==> src/rtl/sia_rx_fifo_pkg.sv <==
// Shared constants for the SIA receive path: captured word width and the RX status
// bit positions that the register block and firmware headers also use.
package sia_rx_fifo_pkg;

    localparam int SIA_SHIFT_REG_WIDTH = 16;

    localparam int RX_STAT_VALID_BIT   = 0;
    localparam int RX_STAT_FULL_BIT    = 1;
    localparam int RX_STAT_OVERRUN_BIT = 2;

endpackage

==> src/rtl/sia_rx_fifo.sv <==
// First-word-fall-through receive queue behind the SIA serial receiver.
// A word is captured when the receiver's idle flag rises; overrun is sticky.
module sia_rx_fifo
    import sia_rx_fifo_pkg::*;
#(
    parameter int SHIFT_REG_WIDTH = SIA_SHIFT_REG_WIDTH,
    parameter int DEPTH_LOG2      = 4,
    localparam int SRW            = SHIFT_REG_WIDTH - 1,
    localparam int DLW            = DEPTH_LOG2 - 1
) (
    input  logic              clk_i,
    input  logic              reset_i,
    input  logic [SRW:0]      rx_dat_i,
    input  logic              rx_idle_i,
    input  logic              pop_i,
    input  logic              clr_ovr_i,
    output logic [SRW:0]      dat_o,
    output logic              valid_o,
    output logic              full_o,
    output logic [DEPTH_LOG2:0] count_o,
    output logic              overrun_o
);

    localparam int DEPTH = 2 ** DEPTH_LOG2;

    logic [SRW:0]        mem_q [DEPTH];
    logic [DEPTH_LOG2:0] wr_ptr_q, wr_ptr_d;
    logic [DEPTH_LOG2:0] rd_ptr_q, rd_ptr_d;
    logic                idle_q;
    logic                ovr_q, ovr_d;

    logic empty;
    logic full;
    logic push;
    logic pop_eff;
    logic push_ok;
    logic drop;

    assign empty   = (wr_ptr_q == rd_ptr_q);
    assign full    = (wr_ptr_q[DLW:0] == rd_ptr_q[DLW:0]) &&
                     (wr_ptr_q[DEPTH_LOG2] != rd_ptr_q[DEPTH_LOG2]);
    assign push    = rx_idle_i & ~idle_q;
    assign pop_eff = pop_i & ~empty;
    // A full queue still accepts the new word if the head leaves in the same cycle.
    assign push_ok = push & (~full | pop_eff);
    assign drop    = push & full & ~pop_eff;

    always_comb begin
        wr_ptr_d = wr_ptr_q;
        rd_ptr_d = rd_ptr_q;
        ovr_d    = ovr_q;
        if (push_ok) begin
            wr_ptr_d = wr_ptr_q + 1'b1;
        end
        if (pop_eff) begin
            rd_ptr_d = rd_ptr_q + 1'b1;
        end
        if (drop) begin
            ovr_d = 1'b1;
        end else if (clr_ovr_i) begin
            ovr_d = 1'b0;
        end
    end

    always_ff @(posedge clk_i) begin
        if (reset_i) begin
            wr_ptr_q <= '0;
            rd_ptr_q <= '0;
            idle_q   <= 1'b1;
            ovr_q    <= 1'b0;
        end else begin
            wr_ptr_q <= wr_ptr_d;
            rd_ptr_q <= rd_ptr_d;
            idle_q   <= rx_idle_i;
            ovr_q    <= ovr_d;
        end
    end

    // Storage is deliberately left out of reset so it can map onto LUT RAM.
    always_ff @(posedge clk_i) begin
        if (push_ok && !reset_i) begin
            mem_q[wr_ptr_q[DLW:0]] <= rx_dat_i;
        end
    end

    assign dat_o     = mem_q[rd_ptr_q[DLW:0]];
    assign valid_o   = ~empty;
    assign full_o    = full;
    assign count_o   = wr_ptr_q - rd_ptr_q;
    assign overrun_o = ovr_q;

endmodule
==> config.mk <==
export PLATFORM = asap7
export DESIGN_NAME = sia_rx_fifo
export DESIGN_NICKNAME = d
export VERILOG_FILES = /design/src/rtl/sia_rx_fifo_pkg.sv /design/src/rtl/sia_rx_fifo.sv
export SDC_FILE = /design/constraint.sdc
export NUM_CORES = 1
export LEC_CHECK = 0
export BUFFER_PORTS_ARGS = -buffer_cell BUFx2_ASAP7_75t_R
export CAP_MARGIN = 20
export CORE_ASPECT_RATIO = 0.5
export CORE_MARGIN = 1
export CORE_UTILIZATION = 65
export CORNER = TC
export DETAILED_ROUTE_END_ITERATION = 7
export PLACE_DENSITY = 0.87
export SLEW_MARGIN = 10
export SYNTH_ARGS = -nofsm -noshare
export SYNTH_HDL_FRONTEND = slang
export SYNTH_SLANG_ARGS = --single-unit
==> constraint.sdc <==
# times in ps, capacitances in fF
create_clock -name clk_i -period 458 [get_ports clk_i]
set_clock_uncertainty 10 [all_clocks]
set_input_delay 22.9 -clock clk_i [delete_from_list [all_inputs] [get_ports clk_i]]
set_output_delay 22.9 -clock clk_i [all_outputs]
set_load 10 [all_outputs]
==> asap7_excerpts/config.mk <==
# Some lines of asap7/config.mk
# A value set with ?= is a default, which the design's own settings replace.
export DONT_USE_CELLS          = *x1p*_ASAP7* *xp*_ASAP7*
export DONT_USE_CELLS          += SDF* ICG*
export PLACE_DENSITY ?= 0.60
export MIN_ROUTING_LAYER       ?= M2
export MIN_CLK_ROUTING_LAYER   ?= M4
export MAX_ROUTING_LAYER       ?= M7
==> asap7_excerpts/tech.lef <==
# Some lines of asap7/lef/asap7_tech_1x_201209.lef
LAYER M2
  TYPE ROUTING ;
  DIRECTION HORIZONTAL ;
  WIDTH 0.018 ;
  PITCH 0.045 0.036 ;
END M2
LAYER M3
  TYPE ROUTING ;
  DIRECTION VERTICAL ;
  PITCH 0.036 ;
  WIDTH 0.018 ;
END M3
LAYER M4
  TYPE ROUTING ;
  DIRECTION HORIZONTAL ;
  PITCH 0.048 ;
  WIDTH 0.024 ;
END M4
LAYER M5
  TYPE ROUTING ;
  DIRECTION VERTICAL ;
  PITCH 0.048 ;
  WIDTH 0.024 ;
END M5
LAYER M6
  TYPE ROUTING ;
  DIRECTION HORIZONTAL ;
  PITCH 0.064 ;
  WIDTH 0.032 ;
END M6
LAYER M7
  TYPE ROUTING ;
  DIRECTION VERTICAL ;
  PITCH 0.064 ;
  WIDTH 0.032 ;
  TYPE ROUTING ;
  DIRECTION VERTICAL ;
END M7
# Some lines of asap7/lef/asap7sc7p5t_28_R_1x_220121a.lef
SITE asap7sc7p5t
  CLASS CORE ;
  SIZE 0.054 BY 0.270 ;
END asap7sc7p5t
==> asap7_excerpts/setRC.tcl <==
# Some lines of asap7/setRC.tcl
# kohm/um and fF/um, for estimates until the routed wires are extracted.
set_layer_rc -layer M2 -resistance 4.62311E-02 -capacitance 1.84542E-01
set_layer_rc -layer M3 -resistance 3.63251E-02 -capacitance 1.53955E-01
set_layer_rc -layer M4 -resistance 2.03083E-02 -capacitance 1.89434E-01
set_layer_rc -layer M5 -resistance 1.93005E-02 -capacitance 1.71593E-01
set_layer_rc -layer M6 -resistance 1.18619E-02 -capacitance 1.76146E-01
set_layer_rc -layer M7 -resistance 1.25311E-02 -capacitance 1.47030E-01
set_wire_rc -signal -resistance 3.23151E-02 -capacitance 1.73323E-01
set_wire_rc -clock -resistance 5.13971E-02 -capacitance 1.44549E-01
==> asap7_excerpts/cells.lib <==
/* Excerpt of the cell library that the flow read, with its values unchanged. Cells: for some kinds
   of gate, the type with the most instances after synthesis. Some cells of the worst setup path
   after synthesis are included. Delay tables are given for some arcs of that path, cut to the rows
   and columns near its slews and loads. Where several tables fit an arc's edges, the slowest sets
   its delay; tables that set no delay on this path are left out. Units and nominal conditions, the
   same in each file, are given once. Everything else is left out. */
/* asap7/lib/NLDM/asap7sc7p5t_INVBUF_RVT_TT_nldm_220122.lib.gz */
library (asap7sc7p5t_INVBUF_RVT_TT_nldm_211120) {
  delay_model : table_lookup;
  capacitive_load_unit (1,ff);
  leakage_power_unit : "1pW";
  time_unit : "1ps";
  voltage_unit : "1V";
  nom_temperature : 25;
  nom_voltage : 0.7;
  operating_conditions (PVT_0P7V_25C) {
    process : 1;
    temperature : 25;
    voltage : 0.7;
  }
  lu_table_template (delay_template_7x7_x1) {
    variable_1 : input_net_transition;
    variable_2 : total_output_net_capacitance;
  }
  cell (BUFx2_ASAP7_75t_R) {
    area : 0.0729;
    pin (Y) {
      direction : output;
      function : "A";
      timing () {
        related_pin : "A";
        timing_sense : positive_unate;
        timing_type : combinational;
        cell_fall (delay_template_7x7_x1) {
          index_1 ("10, 20, 40, 80");
          index_2 ("2.88, 5.76, 11.52, 23.04");
          values ( \
            "23.2247, 28.4881, 38.1668, 57.0363", \
            "26.8191, 32.0155, 41.7962, 60.6564", \
            "33.4216, 38.7057, 48.4234, 67.1997", \
            "42.5447, 48.1008, 57.9234, 76.8625" \
          );
        }
      }
    }
    pin (A) {
      direction : input;
      capacitance : 0.534279;
    }
  }
  cell (INVx1_ASAP7_75t_R) {
    area : 0.04374;
    leakage_power () {
      value : 51.1588;
    }
    pin (Y) {
      direction : output;
      function : "!A";
      timing () {
        related_pin : "A";
        timing_sense : negative_unate;
        timing_type : combinational;
        cell_fall (delay_template_7x7_x1) {
          index_1 ("20, 40, 80");
          index_2 ("1.44, 2.88, 5.76");
          values ( \
            "13.3743, 18.4017, 27.697", \
            "17.8226, 24.5832, 35.049", \
            "23.7179, 33.1966, 47.1425" \
          );
        }
      }
    }
    pin (A) {
      direction : input;
      capacitance : 0.619928;
    }
  }
}
/* asap7/lib/NLDM/asap7sc7p5t_OA_RVT_TT_nldm_211120.lib.gz */
library (asap7sc7p5t_OA_RVT_TT_nldm_211120) {
  cell (OA21x2_ASAP7_75t_R) {
    area : 0.10206;
    leakage_power () {
      value : 177.822;
    }
    pin (Y) {
      direction : output;
      function : "(A1 * B) + (A2 * B)";
    }
    pin (A1) {
      direction : input;
      capacitance : 0.554684;
    }
    pin (A2) {
      direction : input;
      capacitance : 0.584891;
    }
    pin (B) {
      direction : input;
      capacitance : 0.572654;
    }
  }
}
/* asap7/lib/NLDM/asap7sc7p5t_SEQ_RVT_TT_nldm_220123.lib */
library (asap7sc7p5t_SEQ_RVT_TT_nldm_220123) {
  lu_table_template (delay_template_7x7) {
    variable_1 : input_net_transition;
    variable_2 : total_output_net_capacitance;
  }
  cell (DFFHQNx1_ASAP7_75t_R) {
    area : 0.2916;
    leakage_power () {
      value : 229.737;
    }
    pin (QN) {
      direction : output;
      function : "IQN";
      timing () {
        related_pin : "CLK";
        timing_sense : non_unate;
        timing_type : rising_edge;
        cell_fall (delay_template_7x7) {
          index_1 ("5, 10");
          index_2 ("0.72, 1.44, 2.88, 5.76");
          values ( \
            "45.3965, 50.6291, 58.9449, 71.3712", \
            "47.1353, 52.3665, 60.6831, 73.1098" \
          );
        }
      }
    }
    pin (CLK) {
      direction : input;
      capacitance : 0.474736;
    }
    pin (D) {
      direction : input;
      capacitance : 0.558822;
    }
    ff (IQN,IQNN) {
      clocked_on : "CLK";
      next_state : "!D";
    }
  }
}
/* asap7/lib/NLDM/asap7sc7p5t_SIMPLE_RVT_TT_nldm_211120.lib.gz */
library (asap7sc7p5t_SIMPLE_RVT_TT_nldm_211120) {
  lu_table_template (delay_template_7x7_x1) {
    variable_1 : input_net_transition;
    variable_2 : total_output_net_capacitance;
  }
  cell (AND2x2_ASAP7_75t_R) {
    area : 0.08748;
    pin (Y) {
      direction : output;
      function : "(A * B)";
      timing () {
        related_pin : "B";
        timing_sense : positive_unate;
        timing_type : combinational;
        cell_fall (delay_template_7x7_x1) {
          index_1 ("20, 40");
          index_2 ("1.44, 2.88");
          values ( \
            "24.3725, 27.4639", \
            "30.8326, 34.0313" \
          );
        }
      }
    }
    pin (A) {
      direction : input;
      capacitance : 0.483326;
    }
    pin (B) {
      direction : input;
      capacitance : 0.526322;
    }
  }
  cell (FAx1_ASAP7_75t_R) {
    area : 0.20412;
    pin (CON) {
      direction : output;
      function : "(!A * !B) + (!A * !CI) + (!B * !CI)";
      timing () {
        related_pin : "CI";
        timing_sense : negative_unate;
        timing_type : combinational;
        when : "(!A * B)";
        cell_rise (delay_template_7x7_x1) {
          index_1 ("5, 10, 20");
          index_2 ("0.72, 1.44, 2.88");
          values ( \
            "18.5292, 24.3588, 35.7799", \
            "20.0723, 25.8776, 37.3081", \
            "23.0903, 28.9828, 40.3977" \
          );
        }
      }
    }
    pin (SN) {
      direction : output;
      function : "(A * B * !CI) + (A * !B * CI) + (!A * B * CI) + (!A * !B * !CI)";
      timing () {
        related_pin : "CI";
        timing_sense : positive_unate;
        timing_type : combinational;
        when : "(!A * B)";
        cell_fall (delay_template_7x7_x1) {
          index_1 ("10, 20");
          index_2 ("5.76, 11.52, 23.04");
          values ( \
            "132.937, 240.497, 455.188", \
            "136.04, 243.568, 458.322" \
          );
        }
      }
    }
    pin (A) {
      direction : input;
      capacitance : 1.82696;
    }
    pin (B) {
      direction : input;
      capacitance : 1.99671;
    }
    pin (CI) {
      direction : input;
      capacitance : 1.49446;
    }
  }
  cell (NAND2x1_ASAP7_75t_R) {
    area : 0.08748;
    leakage_power () {
      value : 91.2355;
    }
    pin (Y) {
      direction : output;
      function : "(!A) + (!B)";
    }
    pin (A) {
      direction : input;
      capacitance : 0.990183;
    }
    pin (B) {
      direction : input;
      capacitance : 0.990331;
    }
  }
}
# Use of the excerpt's cells after synthesis
[synth_cells_by_type]
columns = ["cell_type", "count", "total_area_um2"]
rows = [
  ["NAND2x1", 373, 32.630],
  ["DFFHQNx1", 272, 79.315],
  ["OA21x2", 241, 24.596],
  ["INVx1", 146, 6.386],
  ["BUFx2", 96, 6.998],
  ["AND2x2", 8, 0.700],
  ["FAx1", 3, 0.612],
  ["types not in the excerpt (27)", 323, 37.456],
  ["all cells", 1462, 188.694],
]

# Worst setup path after synthesis, arc by arc
# OpenSTA, ideal clock, no wires.
[synth_path_start]
kind = "register to output"
launch_clock_arrival_ps = 0.0
[synth_path_arcs]
columns = ["cell_type", "pins", "edge_in_out", "in_slew_ps", "load_cap_fF", "arc_delay_ps"]
rows = [
  ["DFFHQNx1", "CLK -> QN", "rise -> fall", 0.0, 1.99, 52.1],
  ["BUFx2", "A -> Y", "fall -> fall", 28.8, 6.30, 35.9],
  ["AND2x2", "B -> Y", "fall -> fall", 25.7, 1.49, 26.3],
  ["FAx1", "CI -> CON", "fall -> rise", 10.3, 0.62, 19.4],
  ["INVx1", "A -> Y", "rise -> fall", 37.2, 1.49, 17.4],
  ["FAx1", "CI -> SN", "fall -> fall", 19.1, 10.00, 214.9],
]
[synth_capture]
arrival_ps = 366.0
t_required_ps = 425.1
path_slack_ps = 59.1

==> summary.md <==
| Metric | Value |
|---|---|
| Avg Inst Size Synth | 0.129 um2 |
| Rel. slew slack | 0.137 |
| Fin util | 0.701 |
| # nets final | roughly 1500 |
| CP endpoint kind | output port |
| First-iteration detailed-routing DRC count | 366 |
| Failing checks | setup timing |
| Multi-input gate area | 92.5 um2 |
| Status | finished, violations left |
| Filler Cell Count | between 1000 and 1500 |
| Final Slew Violations | 0 |
| Slowest cell on crit path | BUFx8 |
| Max Freq | slightly below 2000 MHz |
| Post-route DRC | 0 |
| Port bufs | 44 |
| Arrival time worst endpoint | between 400 and 500 ps |
| Post-synth cell types | 34 |
| Total core area | about 290 um2 |
| Pin count of the biggest net entering global routing | about 160 |
| Mapped Cells | 1462 |
| Crit path largest cell delay | about 79 ps |
| Tot GR Track Use | 0.124 |
| Layout area overhead | 6.10% |
| Slew @ Worst Pin | 276 ps |
| PD cells | between 7000 and 8000 mW/mm2 |
| Register area | about 80 um2 |
| Via count | 13000 |
| Max-cap violations | 0 |
| Hold path depth | 4 |
| Main area contributors after synthesis | DFFHQNx1 42%, NAND2x1 17%, OA21x2 13% |
| Num CTS Buffers | 14 |
| Post-route setup slack | -55.9 ps |
| Clk sinks | about 270 |
| Final HPWL DP | around 2.3 mm |
| Routed vias/inst | a little over 8 |
| Pre-antenna DRT Iters | 4 |
| Gpl congestion | approximately 0.59 |
| I/O Pins | 45 |
| Startpoint types | flop |
| Final hold vios | 0 |
| Global-route wire length before repair | 5.87 mm |
| Vias in the first global route | roughly 11000 |
| Clock Latency Late Sink | around 84 ps |
| CP Max Fanout | 91 |
| Syn Nets | approximately 1500 |
| Die height | 14.0 um |
| Post-synth top area cell | DFFHQNx1 |
| Clock-pin slew on the worst setup and hold paths | around 23 ps |
| Die W | between 20 and 30 um |
| Layout cell share with drive strength beyond 1 | 0.397 |
| Clock Path Buffers | 3 |
| Register area share after synthesis | 0.420 |
| Avg WL per Cell | 2.48 um |
| CTS tree | done |
| Global route total overflow | 0 |
| H-tree Lvls | 1 |
| R2R depth | 4 |
| Most frequent cells in the layout | 373 x NAND2x1, 270 x DFFHQNx1, 241 x OA21x2 |
| Max IR drop VDD | around 0.0034 V |
| Ys Warns | 1 |
| Fin crit share | 1.12 |
| Antenna-violating nets left | 0 |
| N_diodes | 0 |
| #FFs+latches synth | 272 |
| Leading cell type in the layout, fill and taps excluded | NAND2x1 |
| Data required time of the worst path | 425 ps |
| Area post-placement | approximately 190 um2 |
| WS Path Type | reg -> out |
| Tightest Hold Check Type | in -> reg |
| Share of the synthesized area in the top cell type | 0.420 |
| R2R Setup Slk | 76 ps |
| Post-route cell area | approximately 200 um2 |
| Die area | 367 um2 |
| Endpoints failing setup | 15 |
| FP Rows | 44 |
| Starting Density | 0.661 |
| Worst path cell trace | BUFx16f -> BUFx8 -> OA211x2 -> OR3x1 -> AND3x1 -> BUFx2 |
| Synth Cell Area | approximately 190 um2 |
| Fin crit period | roughly 510 ps |
| Final wirelength | about 3.9 mm |
| LEAKAGE | roughly 210 nW |
| Clk Tree Root Cell | BUFx8 |
-- power breakdown --
group | leakage (nW) | total [mW] | internal [mW] | switching, mW
clock | 9.28 | 0.512 | 0.268 | 0.244
sequential | 58.4 | 0.755 | 0.736 | 0.0190
combinational | 145 | 0.285 | 0.132 | 0.152
total | 213 | 1.55 | 1.14 | 0.415
-- Yosys cell counts, drive strengths merged --
library cell / n
XNOR2: 7
OA21: 241
OAI21: 2
AND4: 2
AND3: 36
OR3: 23
INV: 147
AO32: 1
OR5: 3
NAND2: 374
OR4: 21
OR2: 4
OA211: 129
AND2: 8
DFFHQN: 272
AO22: 1
AO21: 24
XOR2: 6
NOR3: 2
BUF: 124
AOI211: 1
AND5: 2
NOR2: 3
FA: 3
AO211: 9
AOI21: 1
OA33: 16
-- per-stage QoR --
step | setup TNS (ps) | hold slack [ps] | instances | power, mW | worst slack [ps]
CTS | 0 | 1.13 | 1573 | 1.53 | 2.39
global placement | 0 | 47.6 | 1488 | 1.03 | 92.8
detailed placement | 0 | 47.5 | 1488 | 1.03 | 87.7
finish | -651 | 0.364 | 1586 | 1.55 | -55.9
floorplan | 0 | 23.6 | 1462 | 0.986 | 59.1
global route | -246 | 1.85 | 1586 | 1.57 | -24.4
-- final timing paths --
check,from,endpoint
worst max-delay path,flop,dat_o[11]
worst min-delay path,rx_dat_i[13],mem_q[12][13]
worst max register to register,wr_ptr_q[3],mem_q[8][1]
worst min register to register,mem_q[13][11],mem_q[13][11]
-- worst max-delay path: cells and delay by family (launching register included) --
family                 cells  cell delay (ps)
DFF                        1               77
buffers and inverters      3              147
and+or+nand+nor            2               52
AOI/OAI and AO/OA          1               34
-- repair_timing --
item | 4_1_cts | 5_1_grt
setup endpoints to repair | 1 | 13
setup buffers | 0 | 2
resized for setup | 1 | 17
hold endpoints to repair | 268 | 1
gates cloned | 0 | 9
hold buffers | 61 | 1
-- sequential cells by signal, indices dropped and copies added, names as in the netlist, named ones only --
signal and count:
overrun_o 1, idle_q 1, mem_q 256, wr_ptr_q 5, rd_ptr_q 5
-- area by class of cell --
class                   instances  area share
inverters                     147      0.0323
repair buffers                136      0.0663
clock inverters                 3     0.00160
flip-flops and latches        272       0.396
multi-input cells             919       0.462
well taps                      88      0.0128
clock buffers                  21      0.0285
-- logic make-up (layout without fill, tap and decap cells) --
logic type / Yosys count / count (layout) / synth area share
AND/OR/NAND/NOR: 478 / 478 / 0.226
AO/OA/AOI/OAI: 425 / 425 / 0.250
flip-flops: 272 / 272 / 0.420
buffers and inverters: 271 / 307 / 0.0895
XOR/XNOR: 13 / 13 / 0.0112
adder cells (fa/ha/maj): 3 / 3 / 0.00325
-- routing by layer --
metal  global-route usage  vias to the layer above  routed length [um]
M1                      -                     4904                   -
M2                  0.320                     7002                1440
M3                  0.233                      983                1800
M7                      0                        -                   0
M5                 0.0154                        2                  74
M4                 0.0337                       93                 618
M6                      0                        0                   7
Note: power is estimated with default switching activity, not from simulation.
